==> src/rtl/estagio_busca.sv <==
`default_nettype none
// +--------------------------------------------------------------------------+
// | estagio_busca: instruction fetch with req/ack memory, IF/ID register and |
// | one-entry skid. Optional BUSCA_DESALINHADO_EN halts on misaligned target.|
// | Revision: 1.0                                                            |
// +--------------------------------------------------------------------------+
module estagio_busca #(
  parameter int             TAM      = 32,
  parameter logic [TAM-1:0] RESET_PC = 32'h0000_0000
) (
  input  logic           clock,
  input  logic           reset,
  input  logic           parada,
  input  logic           desvio,
  input  logic [TAM-1:0] alvo_desvio,
  output logic           mem_req,
  output logic [TAM-1:0] mem_endereco,
  input  logic           mem_ack,
  input  logic [TAM-1:0] mem_dado,
  output logic [TAM-1:0] pc_id,
  output logic [TAM-1:0] pc4_id,
  output logic [TAM-1:0] instrucao_id,
  output logic           valido_id
`ifdef BUSCA_DESALINHADO_EN
  ,
  output logic           erro_alinhamento
`endif
);

  localparam logic [TAM-1:0] c_PASSO = TAM'(4);

  typedef enum logic [2:0] {
    OCIOSO   = 3'd0,
    ESPERA   = 3'd1,
    RETIDO   = 3'd2,
    DESCARTA = 3'd3,
    PARADO   = 3'd4
  } estado_t;

  estado_t        r_estado, w_prox_estado;
  logic [TAM-1:0] r_pc, w_prox_pc;
  logic [TAM-1:0] r_skid_pc, r_skid_dado;
  logic [TAM-1:0] r_pc_id, r_pc4_id, r_instrucao_id;
  logic           r_valido_id;

  logic           w_aceita;
  logic           w_carrega_id, w_limpa_id, w_carrega_skid;
  logic [TAM-1:0] w_fonte_pc, w_fonte_dado;
  logic [TAM-1:0] w_alvo;

  assign w_aceita = !parada || !r_valido_id;
`ifdef BUSCA_DESALINHADO_EN
  assign w_alvo = {alvo_desvio[TAM-1:2], 2'b00};
`else
  assign w_alvo = {alvo_desvio[TAM-1:2], alvo_desvio[1:0] & 2'b00};
`endif

  always_comb begin
    w_prox_estado  = r_estado;
    w_prox_pc      = r_pc;
    w_carrega_id   = 1'b0;
    w_limpa_id     = 1'b0;
    w_carrega_skid = 1'b0;
    w_fonte_pc     = r_pc;
    w_fonte_dado   = mem_dado;
    if (r_estado == PARADO) begin
      w_limpa_id = 1'b1;
    end else if (desvio) begin
      // Redirect beats stall and ack; an in-flight request without ack must be drained.
      w_prox_pc  = w_alvo;
      w_limpa_id = 1'b1;
      case (r_estado)
        ESPERA:   w_prox_estado = mem_ack ? ESPERA : DESCARTA;
        DESCARTA: w_prox_estado = DESCARTA;
        default:  w_prox_estado = ESPERA;
      endcase
`ifdef BUSCA_DESALINHADO_EN
      if (alvo_desvio[1:0] != 2'b00) w_prox_estado = PARADO;
`endif
    end else begin
      case (r_estado)
        OCIOSO: begin
          w_prox_estado = ESPERA;
          w_limpa_id    = w_aceita;
        end
        ESPERA: begin
          if (mem_ack) begin
            w_prox_pc = r_pc + c_PASSO;
            if (w_aceita) begin
              w_carrega_id = 1'b1;
            end else begin
              w_carrega_skid = 1'b1;
              w_prox_estado  = RETIDO;
            end
          end else begin
            w_limpa_id = w_aceita;
          end
        end
        RETIDO: begin
          if (!parada) begin
            w_carrega_id  = 1'b1;
            w_fonte_pc    = r_skid_pc;
            w_fonte_dado  = r_skid_dado;
            w_prox_estado = ESPERA;
          end
        end
        DESCARTA: begin
          if (mem_ack) w_prox_estado = ESPERA;
          w_limpa_id = w_aceita;
        end
        default: w_prox_estado = r_estado;
      endcase
    end
  end

  always_ff @(posedge clock or posedge reset) begin
    if (reset) begin
      r_estado       <= OCIOSO;
      r_pc           <= RESET_PC;
      r_skid_pc      <= '0;
      r_skid_dado    <= '0;
      r_pc_id        <= '0;
      r_pc4_id       <= '0;
      r_instrucao_id <= '0;
      r_valido_id    <= 1'b0;
    end else begin
      r_estado <= w_prox_estado;
      r_pc     <= w_prox_pc;
      if (w_carrega_skid) begin
        r_skid_pc   <= r_pc;
        r_skid_dado <= mem_dado;
      end
      if (w_carrega_id) begin
        r_pc_id        <= w_fonte_pc;
        r_pc4_id       <= w_fonte_pc + c_PASSO;
        r_instrucao_id <= w_fonte_dado;
        r_valido_id    <= 1'b1;
      end else if (w_limpa_id) begin
        r_valido_id <= 1'b0;
      end
    end
  end

`ifdef BUSCA_DESALINHADO_EN
  logic r_erro;

  always_ff @(posedge clock or posedge reset) begin
    if (reset) begin
      r_erro <= 1'b0;
    end else if (r_estado != PARADO && desvio && alvo_desvio[1:0] != 2'b00) begin
      r_erro <= 1'b1;
    end
  end

  assign erro_alinhamento = r_erro;
`endif

  assign mem_req      = (r_estado == ESPERA);
  assign mem_endereco = r_pc;
  assign pc_id        = r_pc_id;
  assign pc4_id       = r_pc4_id;
  assign instrucao_id = r_instrucao_id;
  assign valido_id    = r_valido_id;

endmodule
`default_nettype wire

==> config.mk <==
export PLATFORM = asap7
export DESIGN_NAME = estagio_busca
export DESIGN_NICKNAME = d
export VERILOG_FILES = /design/src/rtl/estagio_busca.sv
export SDC_FILE = /design/constraint.sdc
export NUM_CORES = 1
export LEC_CHECK = 0
export BUFFER_PORTS_ARGS = -buffer_cell BUFx2_ASAP7_75t_R
export CAP_MARGIN = 0
export CORE_AREA = 1 1 17.7 16.2
export CORNER = TC
export CTS_CLUSTER_DIAMETER = 10
export CTS_CLUSTER_SIZE = 30
export DETAILED_ROUTE_END_ITERATION = 10
export DIE_AREA = 0 0 18.7 17.2
export PLACE_DENSITY = 0.85
export SLEW_MARGIN = 20
export SYNTH_ARGS = -nofsm -noshare
export SYNTH_HDL_FRONTEND = slang
export SYNTH_SLANG_ARGS = --single-unit
==> constraint.sdc <==
# times in ps, capacitances in fF
create_clock -name clock -period 920 [get_ports clock]
set_input_delay 138 -clock clock [delete_from_list [all_inputs] [get_ports clock]]
set_output_delay 138 -clock clock [all_outputs]
set_load 1 [all_outputs]
-- Word-level counts from Yosys, hierarchy flattened
Cells that the tools add are included.
W data, S select, Z words.
- register bits: 196
- output and inout port bits: 130
- logic and storage cells: 66
- bits of input ports: 69
- add/subtract/negate cells: 2
- mux-type cells: 36
- bitwise gates (word level): 1
- reductions and logical operators: 11
- equal/unequal tests: 8
- operators by type and width (kind ; number):
    $mux W32 ; 11
    $add A32 B3 Y32 const B ; 2
    $mux W1 ; 15
    $mux W3 ; 5
    $pmux W3 S4 ; 1
    $ne A3 B3 Y1 const B ; 3
    $eq A3 B2 Y1 const B ; 2
    $reduce_and A6 Y1 ; 1
    $reduce_bool A2 Y1 ; 3
    $reduce_bool A5 Y1 ; 1
    $pmux W1 S2 ; 2
    $pmux W2 S2 ; 1
    $eq A3 B1 Y1 const B ; 1
    $eq A3 B3 Y1 const B ; 1
    $logic_not A3 Y1 ; 1
    $ne A3 B2 Y1 const B ; 1
    $reduce_and A3 Y1 ; 1
    $logic_not A1 Y1 ; 2
    $mux W2 ; 1
    $reduce_or A2 Y1 ; 1
    $logic_or A1 B1 Y1 ; 1
    $not A1 Y1 ; 1

-- Longest topological paths before layout
Gate-level depths: netlist of run 1.
- depth after elaboration: 8
- depth in mapped cells: 10
- depth with buffers taken out: 7

-- Worst setup path before layout of run 1
OpenSTA, ideal clock, no wires.
- path kind: input -> register
- from: in desvio
- to: reg r_pc4_id[14] (netlist: pc4_id[14])
- path slack: 470.7 ps
- setup time: 27.1 ps
- cell stages on the path: 10
- arrival: 422.2 ps
- cell sequence: BUFx3 > NOR2x1 > AND3x1 > BUFx3 > BUFx3 > BUFx2 > BUFx2 > OA21x2 > XNOR2x2 > OAI21x1
- longest elaborated chain between the ends: 3
- elaborated cells between the ends (all ways): 5
- ends and longest elaborated chain (what ; line ; text):
    start, declared ; 14 ; input logic desvio,
    $mux W32 ; 68 ; end else if (desvio) begin
    $mux W32 ; 66 ; if (r_estado == PARADO) begin
    $add A32 B3 Y32 ; 135 ; r_pc4_id <= w_fonte_pc + c_PASSO;
    end signal, assigned ; 135 ;
    end, declared ; 43 ; logic [TAM-1:0] r_pc_id, r_pc4_id, r_instrucao_id;
Several ways; a longest one is shown, not always the timed one.
A chain may end at the register's enable or synchronous reset.

-- Final worst setup path of run 1
- from: reg r_estado[0]
- to: reg r_pc4_id[31] (netlist: pc4_id[31])
- longest elaborated chain between the ends: 5
- elaborated cells between the ends (all ways): 10
- ends and longest elaborated chain (what ; line ; text):
    start, declared ; 40 ; estado_t r_estado, w_prox_estado;
    start signal, assigned ; 127 ; r_estado <= w_prox_estado;
    $eq A3 B2 Y1 ; 81 ; case (r_estado)
    $mux W32 ; 81 ;
    $mux W32 ; 68 ;
    $mux W32 ; 66 ;
    $add A32 B3 Y32 ; 135 ;
Several ways; a longest one is shown, not always the timed one.

==> summary.txt, run 1 <==
Outcome
  • Status: finished, final reports clean

Die
  • Die Ht: 17.20 um
  • IO Count: 199
  • Die area: 321.6 um2
  • Core area: 251.5 um2
  • Initial Util: 58.59%
  • Die width: 18.70 um
  • FP Rows: 56

Finish
  • Diode count: 0
  • Area growth syn-to-layout: 18.64%
  • Final #Nets: 1448
  • Fillers: 1387
  • Share of layout cells above drive strength 1: 34.70%
  • Post-route insts no fill: 1504

Timing
  • Final setup viols: 0
  • Period Utilization, post-route: 60.49%
  • Final Hold Viols: 0
  • Rel. slew slack: 24.09%
  • Slew @ Worst Pin: 242.9 ps
  • Fmax achieved: 1797 MHz
  • Unrepaired setup endpoints after global routing: no
  • Worst Skew: 6.807 ps
  • Tmin final: 556.5 ps
  • Hold Slack: 56.08 ps
  • Final Max Tran Viols: 0
  • Setup_tns: 0 ps

Worst setup path
  • R2R cell count: 7
  • Setup crit end kind: flip-flop
  • Worst r2r src: r_estado[0]
  • Worst Path Required: 986 ps
  • Critical Path Start Type: flip-flop
  • Crit path max fanout: 22
  • FF-to-FF setup slack: 364 ps
  • R2r endpoint: pc4_id[31]
  • Crit path from: r_estado[0]
  • Worst EP arrival: 622 ps
  • Crit Path Category: reg2reg

Clock network
  • Clock Latency Late Sink: 88 ps
  • TritonCTS Sinks: 187
  • CTS H-tree depth: 4
  • CTS tree: done
  • Clk slew on worst S/H paths: 19 ps
  • Maximum clock path buffer count: 2
  • Total CTS buffers: 17
  • Hold buffer count at cts: 0
  • Root Driver: BUFx4
  • Setup Buffers After CTS: 0
  • Post-CTS resize count: 0

Power and ir drop
  • LEAKAGE: 121.4 nW
  • Max rail drop VDD: 1.777 mV
  • Combinational share of power: 28.4%
  • Int Power: 0.0004897 W
  • Seq pwr share: 43.9%
  • NetSw: 0.0002307 W
  • PwrDens: 4122 mW/mm2
  • Clock share of power: 27.7%
  • Power, Total: 0.0007205 W
  • Switching power share of the total: 32.02%

Drt
  • Vias: 10750
  • DRC marker count from the first detailed-route iteration: 292
  • Drc violations: 0
  • Post-Route WL: 3103 um
  • Post-route ant nets: 0
  • Drt first pass iters: 4
  • DR vias/cell: 7.150
  • Drt wl/cell: 2.063 um

Run
  • Max-Cap Viols: 0

Global route
  • Vias in the first global route: 9672
  • Largest net degree at the start of global routing: 125
  • Total Routing Usage GR: 11.79%
  • Global route total overflow: 0
  • First-pass GRT wire length: 4922 um

Place
  • DP Wirelength: 2222 um
  • # port buffers: 190
  • Placed insts: 1472
  • GP Congestion: 0.5629

Logic synthesis
  • Post-synthesis sequential area ratio: 48.11%
  • Post-synthesis cell count: 1045
  • Synth cell types: 33
  • Mean Syn Cell Area: 0.1410 um2
  • Synth Warn #: 1
  • Mapped Area: 147.3 um2
  • Register bit count reported by yosys: 187

Worst hold path
  • Hold path depth: 1
  • Hold WC Path Type: reg2reg
  • Hold Path End: pc_id[20]
  • Hold Path Origin: pc_id[20]
[area by class of cell]
type | instances | area [um2] | share of cell area [%]
tap | 112 | 3.266 | 1.868
clock inverter | 12 | 2.449 | 1.401
tie | 193 | 8.442 | 4.829
multi-input combinational | 648 | 65.00 | 37.18
timing repair buffer | 198 | 14.90 | 8.524
clock buffer | 20 | 3.951 | 2.260
inverter | 134 | 5.919 | 3.386
sequential | 187 | 70.89 | 40.55
[flip-flops by register name, summed over array words and instances, names as in the netlist]
register and flops:
instrucao_id 32, r_skid_dado 32, mem_endereco 30, pc4_id 30, pc_id 30, r_skid_pc 30
r_estado 2, valido_id 1
[cells by family after synthesis]
kind of cell / after synthesis / share of synthesized area (%)
flip-flops: 187 / 48.11
AND/OR/NAND/NOR: 326 / 19.99
AO/OA/AOI/OAI: 280 / 19.53
adder cells (fa/ha/maj): 1 / 0.08906
buffers and inverters: 208 / 7.728
other: 2 / 0.05937
XOR/XNOR: 41 / 4.492
[worst max-delay path by stage]
stage	end	slack [ps]	cells past startpoint
global route	pc4_id[31]	350	7
CTS	pc4_id[31]	371	7
finish	pc4_id[31]	364	7
floorplan	instrucao_id[0]	271	1
detailed placement	pc4_id[31]	291	8
global placement	pc4_id[31]	293	8
[worst max-delay path: stages (launching register included)]
cell and delay, ps:
DFFASRHQNx1 98, INVx1 70, OR3x1 95, AOI221x1 48
AND3x1 105, AND5x1 68, XOR2x2 26, OA21x2 20
[layout by cell type, fill, tap and decap left out, types with 4 or more instances in the layout]
cell         count
BUFx2          190
AOI21x1          4
AND5x1           4
AO221x1          7
XOR2x2          12
OR4x1           19
OA211x2         36
BUFx10          18
DFFASRHQNx1    187
AND4x1          11
NOR2x1          16
AO21x1         117
NAND2x1        129
OR3x1           32
AOI221x1         4
XNOR2x2         26
INVx1          132
AND3x1          19
OA21x2          87
OR5x1            8
TIELOx1          6
OR2x2           13
BUFx6f           6
AND2x2          73
OAI21x1         20
TIEHIx1        187
[power by group through the flow]
stage	Sequential, W	Clock [W]	Combinational (W)
detailed placement	0.000322	0	0.000204
finish	0.000316	0.000200	0.000204
global placement	0.000320	0	0.000201
floorplan	0.000318	0	0.000148
CTS	0.000316	0.000201	0.000205
global route	0.000319	0.000208	0.000216
[stage by stage]
| step | instance area [um2] | utilization [%] | setup WS, ps |
|---|---|---|---|
| 3_5_place_dp | 168.4 | 66.97 | 290.5 |
| 3_3_place_gp | 168.1 | 66.85 | 292.6 |
| 4_1_cts | 174.8 | 69.52 | 371.1 |
| 5_1_grt | 174.8 | 69.52 | 349.7 |
| 6_report | 174.8 | 69.52 | 363.5 |
| 2_1_floorplan | 155.7 | - | 270.7 |
[layer usage]
metal  vias up  GRT usage, %  wire length (um)
M1        3897             -                 -
M2        5843         30.82              1120
M3         894         21.56              1414
M4         120         3.581               470
M5           0         2.859                97
M6           0             0                 0
M7           -             0                 0
[cells in the mapped netlist]
cell	count	area [um2]
AND2x2	73	6.386
AND3x1	19	1.662
AND4x1	11	1.123
AND5x1	4	0.4666
AO21x1	118	10.32
AO221x1	7	1.021
AO22x1	1	0.1312
AO31x2	2	0.4666
AOI21x1	4	0.4666
AOI221x1	4	0.8165
BUFx2	68	4.957
BUFx3	5	0.4374
BUFx4f	1	0.1166
DFFASRHQNx1	187	70.89
INVx1	133	5.817
INVx2	1	0.05832
MAJx2	1	0.1312
NAND2x1	129	11.28
NAND3x1	2	0.3208
NOR2x1	16	1.400
OA211x2	36	4.199
OA21x2	87	8.879
OAI21x1	20	2.333
OAI22x1	1	0.1458
OR2x2	13	1.137
OR3x1	32	2.799
OR4x1	19	1.939
OR5x1	8	0.9331
TIEHIx1	1	0.04374
TIELOx1	1	0.04374
XNOR2x1	3	0.5249
XNOR2x2	26	4.170
XOR2x2	12	1.925
Note: power is estimated with default switching activity, not from simulation.
==> inputs of run 2 (changes only) <==
CORE_AREA = 1 1 18.1 16.6   (was 1 1 17.7 16.2)
DIE_AREA = 0 0 19.1 17.6   (was 0 0 18.7 17.2)
PLACE_DENSITY = 0.81   (was 0.85)
clock period = 580 ps   (was 920 ps; I/O delays follow)
==> run 2 against run 1 <==
Design area rose by 0.40%. Sequential share of layout area fell by 0.16 points. Cell count rose by 0.66%. Routed wire length fell by 0.13%. Critical endpoint unchanged. Largest cell class unchanged. Largest power group unchanged.
==> summary.txt, run 2 (synthesis gave the netlist of run 1 again) <==
Drt
  • Post-route ant nets: 0
  • Post-Route WL: 3099 um
  • Drc violations: 0
  • Drt wl/cell: 2.047 um
  • Vias: 10840
  • DR vias/cell: 7.159
  • DRC marker count from the first detailed-route iteration: 312
  • Drt first pass iters: 4

Timing
  • Period Utilization, post-route: 79.81%
  • Fmax achieved: 2160 MHz
  • Tmin final: 462.9 ps
  • Final setup viols: 0
  • Rel. slew slack: 32.33%
  • Worst Skew: 7.158 ps
  • Slew @ Worst Pin: 216.5 ps
  • Final Hold Viols: 0
  • Setup_tns: 0 ps
  • Final Max Tran Viols: 0
  • Unrepaired setup endpoints after global routing: no

Clock network
  • Clock Latency Late Sink: 87 ps
  • CTS H-tree depth: 4
  • Root Driver: BUFx4
  • Setup Buffers After CTS: 0
  • Maximum clock path buffer count: 2
  • CTS tree: done
  • TritonCTS Sinks: 187
  • Post-CTS resize count: 0
  • Total CTS buffers: 17
  • Clk slew on worst S/H paths: 19 ps
  • Hold buffer count at cts: 0

Place
  • GP Congestion: 0.5620
  • Placed insts: 1480
  • DP Wirelength: 2215 um
  • # port buffers: 190

Finish
  • Fillers: 1478
  • Area growth syn-to-layout: 19.12%
  • Diode count: 0
  • Area of the multi-input gates: 65.00 um2
  • Seq. cell area: 70.89 um2
  • Most frequent cells in the layout: BUFx2, DFFASRHQNx1, TIEHIx1, INVx1, NAND2x1
  • Share of layout cells above drive strength 1: 35.07%
  • Most common cell after layout, fill and taps aside: BUFx2
  • Final #Nets: 1456
  • Post-route insts no fill: 1514

Die
  • Initial Util: 56.11%
  • Core area: 262.6 um2
  • FP Rows: 57
  • Die Ht: 17.60 um
  • Die width: 19.10 um
  • IO Count: 199
  • Die area: 336.2 um2

Worst setup path
  • Worst EP arrival: 528 ps
  • Setup crit end kind: flip-flop
  • Worst Path Required: 645 ps
  • Crit path max fanout: 22
  • Crit Path Category: reg2reg
  • Critical Path Start Type: flip-flop

Global route
  • Vias in the first global route: 9439
  • First-pass GRT wire length: 4836 um
  • Largest net degree at the start of global routing: 124
  • Total Routing Usage GR: 11.17%
  • Global route total overflow: 0

Power and ir drop
  • Max rail drop VDD: 2.293 mV
  • PwrDens: 6435 mW/mm2
  • LEAKAGE: 123.2 nW

Run
  • Max-Cap Viols: 0

Worst hold path
  • Hold WC Path Type: in2async

Outcome
  • Status: finished, final reports clean
==> run 2: cell types whose count changed in the layout (fill, tap and decap cells not counted), moves of 2 or more <==
cell          previous run  this run
CKINVDCx5p33             2         0
INVx5                    2         4
BUFx3                    2        10
BUFx6f                   6         3
BUFx24                   0         2
==> run 2: path summary, 6_finish.rpt <==
path	from	endpoint	slack, ps	cells past startpoint
max	r_estado[0]	pc4_id[31]	117	7
min	reset	pc4_id[9]	7	2
max reg2reg	r_estado[0]	pc4_id[31]	117	7
max in group asynchronous	reset	instrucao_id[7]	431	4
min in group clock	alvo_desvio[26]	mem_endereco[26]	17	2
min reg2reg	pc_id[20]	pc_id[20]	57	1
==> run 2: where the power goes <==
part / internal, W / switching [W]
Clock: 0.000147 / 0.000155
Sequential: 0.000446 / 0.0000538
Combinational: 0.000176 / 0.000151
==> run 2: per-layer routing <==
layer | track usage (%) | up-vias | wire length [um]
M6 | 0 | 0 | 0
M3 | 20.03 | 947 | 1359
M7 | 0 | - | 0
M4 | 3.250 | 119 | 479
M1 | - | 3914 | -
M2 | 29.52 | 5856 | 1149
M5 | 2.642 | 2 | 112
==> run 2: per-stage QoR <==
stage               cell area [um2]  hold WS (ps)  setup WS, ps  utilization (%)  power [W]
finish                        175.5         6.567         117.1            66.83   0.001130
global route                  175.5         3.195         107.8            66.83   0.001165
CTS                           174.6         17.53         125.0            66.50   0.001132
detailed placement            169.0         57.09         105.4            64.33  0.0008344
global placement              169.0         56.85         108.5            64.33  0.0008287
floorplan                     155.7         54.69         181.7                -  0.0007369
==> run 2: critical path: stages, from the launching register on <==
cell         delay [ps]
DFFASRHQNx1          98
INVx1                38
OR4x1                50
AOI221x1             31
AND3x1              104
AND5x1               70
XOR2x2               27
OA21x2               20
==> run 2: area by class of cell <==
cell class / instances / share of cell area, %
flip-flops and latches: 187 / 40.39
inverters: 134 / 3.381
clock inverters: 12 / 1.080
repair buffers: 206 / 9.254
well taps: 114 / 1.894
multi-input cells: 648 / 37.03
clock buffers: 20 / 2.160
tie cells: 193 / 4.810
==> inputs of run 3 (changes only) <==
ABC_AREA = 1   (was unset)
CORE_AREA = 1 1 20 18.3   (was 1 1 18.1 16.6)
DIE_AREA = 0 0 21 19.3   (was 0 0 19.1 17.6)
PLACE_DENSITY = 0.78   (was 0.81)
clock period = 370 ps   (was 580 ps; I/O delays follow)
==> run 3 against run 2 <==
First-iteration DRC count increased by 9.6%. Sequential power increased by 110%. Clock skew is 0.39 ps lower. Hold slack worse by 2.7 ps. Maximum frequency is 28% higher. Critical path type unchanged.
==> summary.txt, run 3 <==
Outcome
  • Status: finished, final reports clean

Drt
  • Vias: 12360
  • Post-route ant nets: 0
  • DR vias/cell: 6.572
  • Drc violations: 0
  • DRC marker count from the first detailed-route iteration: 342
  • Drt wl/cell: 1.881 um
  • Post-Route WL: 3536 um
  • Drt first pass iters: 4

Timing
  • Rel. slew slack: 58.18%
  • Slew @ Worst Pin: 133.8 ps
  • Final Hold Viols: 0
  • Final Max Tran Viols: 0
  • Post-route setup slack: 8.035 ps
  • Period Utilization, post-route: 97.83%
  • Fmax achieved: 2763 MHz
  • Tmin final: 362.0 ps
  • Final setup viols: 0
  • Unrepaired setup endpoints after global routing: yes
  • Setup_tns: 0 ps
  • Worst Skew: 6.770 ps

Worst setup path
  • Worst r2r src: r_estado[1]
  • Critical Path Start Type: flip-flop
  • FF-to-FF setup slack: 8 ps
  • CP max-delay cell: DFFASRHQNx1
  • Worst EP arrival: 428 ps
  • CP peak stage delay: 79 ps
  • Crit path max fanout: 11
  • CP dominant cell by count: NAND2x2
  • Worst Path Required: 436 ps
  • Crit Path Category: reg2reg
  • Crit path max-delay family: simple AND/OR/NAND/NOR gates
  • Worst-path cell chain: INVx3 > NAND2x2 > BUFx6f > OAI21x1 > NAND2x1 > NAND2x2 > NOR2x1 > NAND2x2 > NOR2x2 > XOR2x2 > AO21x1
  • Setup crit end kind: flip-flop
  • R2r endpoint: pc4_id[17]
  • R2R cell count: 11
  • Crit path buffers/inverters: 2

Finish
  • Diode count: 0
  • Final instance area: 206.1 um2
  • Final #Nets: 1812
  • Post-route insts no fill: 1880
  • Area growth syn-to-layout: 21.94%
  • Most common cell after layout, fill and taps aside: INVx1
  • Fin util: 63.92%
  • Share of layout cells above drive strength 1: 24.97%
  • Most frequent cells in the layout: INVx1, BUFx2, NOR2x1, DFFASRHQNx1, TIEHIx1

Logic synthesis
  • Register bit count reported by yosys: 187
  • Mean Syn Cell Area: 0.1304 um2
  • Post-synth top cells: INVx1, NOR2x1, DFFASRHQNx1, AO21x1, NAND2x1
  • Synth cell types: 38
  • Cell taking the most area after synthesis: DFFASRHQNx1
  • Post-synthesis cell count: 1296
  • Ys async rst share: 100.0%
  • Area fraction of the dominant cell type after synthesis: 41.94%
  • Count leader, synth: INVx1
  • Ys flop type: DFFASRHQNx1
  • Area contributors post-synth: DFFASRHQNx1, NOR2x1, AO21x1
  • Mapped Area: 169.0 um2
  • Synth Warn #: 1
  • Post-synthesis sequential area ratio: 41.94%

Global route
  • Global route total overflow: 0
  • Vias in the first global route: 11100
  • Total Routing Usage GR: 10.65%
  • Largest net degree at the start of global routing: 71
  • First-pass GRT wire length: 5570 um

Die
  • Die Ht: 19.30 um
  • Initial Util: 52.42%
  • Core area: 322.4 um2
  • Die area: 405.3 um2
  • FP Rows: 63
  • Die width: 21 um
  • IO Count: 199

Clock network
  • Maximum clock path buffer count: 2
  • Root Driver: BUFx4
  • Clock Latency Late Sink: 87 ps
  • Total CTS buffers: 17
  • CTS tree: done
  • CTS H-tree depth: 4
  • Clk slew on worst S/H paths: 20 ps
  • TritonCTS Sinks: 187

Power and ir drop
  • LEAKAGE: 139.0 nW
  • PwrDens: 13860 mW/mm2
  • Max rail drop VDD: 5.932 mV

Place
  • Dpl cell area: 198.3 um2
  • DP Wirelength: 2720 um
  • # port buffers: 190
  • Placed insts: 1820
  • GP Congestion: 0.5705
  • Dpl ws: -3.842 ps

Worst hold path
  • Hold WC Path Type: in2async

Run
  • Max-Cap Viols: 0
-- run 3: timing repair --
| action | in CTS | in global routing |
|---|---|---|
| endpoints found under the setup margin | 0 | 21 |
| gates resized for setup | 0 | 17 |
| hold buffers | 15 | 8 |
| endpoints found under the hold margin | 67 | 8 |
| setup buffers | 0 | 6 |
-- run 3: layout make-up --
class	instances	area, um2
fill	1713	116.3
multi-input combinational	809	82.48
sequential	187	70.89
timing repair buffer	310	25.94
inverter	225	10.06
tie	193	8.442
clock buffer	21	3.791
tap	126	3.674
clock inverter	9	0.8165
-- run 3: report_power, final --
part           total (W)  switching [W]  internal [W]
clock network   0.000447       0.000226      0.000220
logic            0.00134       0.000715      0.000626
registers        0.00107       0.000176      0.000893
-- run 3: worst max-delay path by stage --
stage                startpoint         end  slack, ps  cells past startpoint
floorplan           r_estado[0]  pc4_id[27]        0.9                     12
global placement         parada  pc4_id[27]       0.03                     13
detailed placement       parada  pc4_id[18]         -4                     13
CTS                 r_estado[1]  pc4_id[18]          4                     11
global route        r_estado[1]  pc4_id[10]         -4                     10
finish              r_estado[1]  pc4_id[17]          8                     11
-- run 3: through the flow --
stage,total power (W),hold slack (ps)
after floorplan,0.002028,54.76
after global routing,0.002967,0.2797
after CTS,0.002846,1.181
after detailed placement,0.002400,57.36
final,0.002856,3.884
after global placement,0.002382,57.07
-- run 3: logic make-up after synthesis --
group	synth area share, %
AND/OR/NAND/NOR	26.48
other	0.05176
XOR/XNOR	1.717
flip-flops	41.94
buffers and inverters	9.567
AO/OA/AOI/OAI	20.25
-- run 3: tightest hold or removal path, cell delays in order --
cell	delay, ps
BUFx2	15
BUFx2	21
INVx5	35
-- run 3: metal layers --
metal | routed length, um | up-vias | track usage (%)
M7 | 0 | - | 0
M1 | - | 4748 | -
M4 | 421 | 123 | 2.903
M6 | 0 | 0 | 0
M5 | 127 | 0 | 2.618
M2 | 1412 | 6675 | 27.91
M3 | 1574 | 809 | 19.31
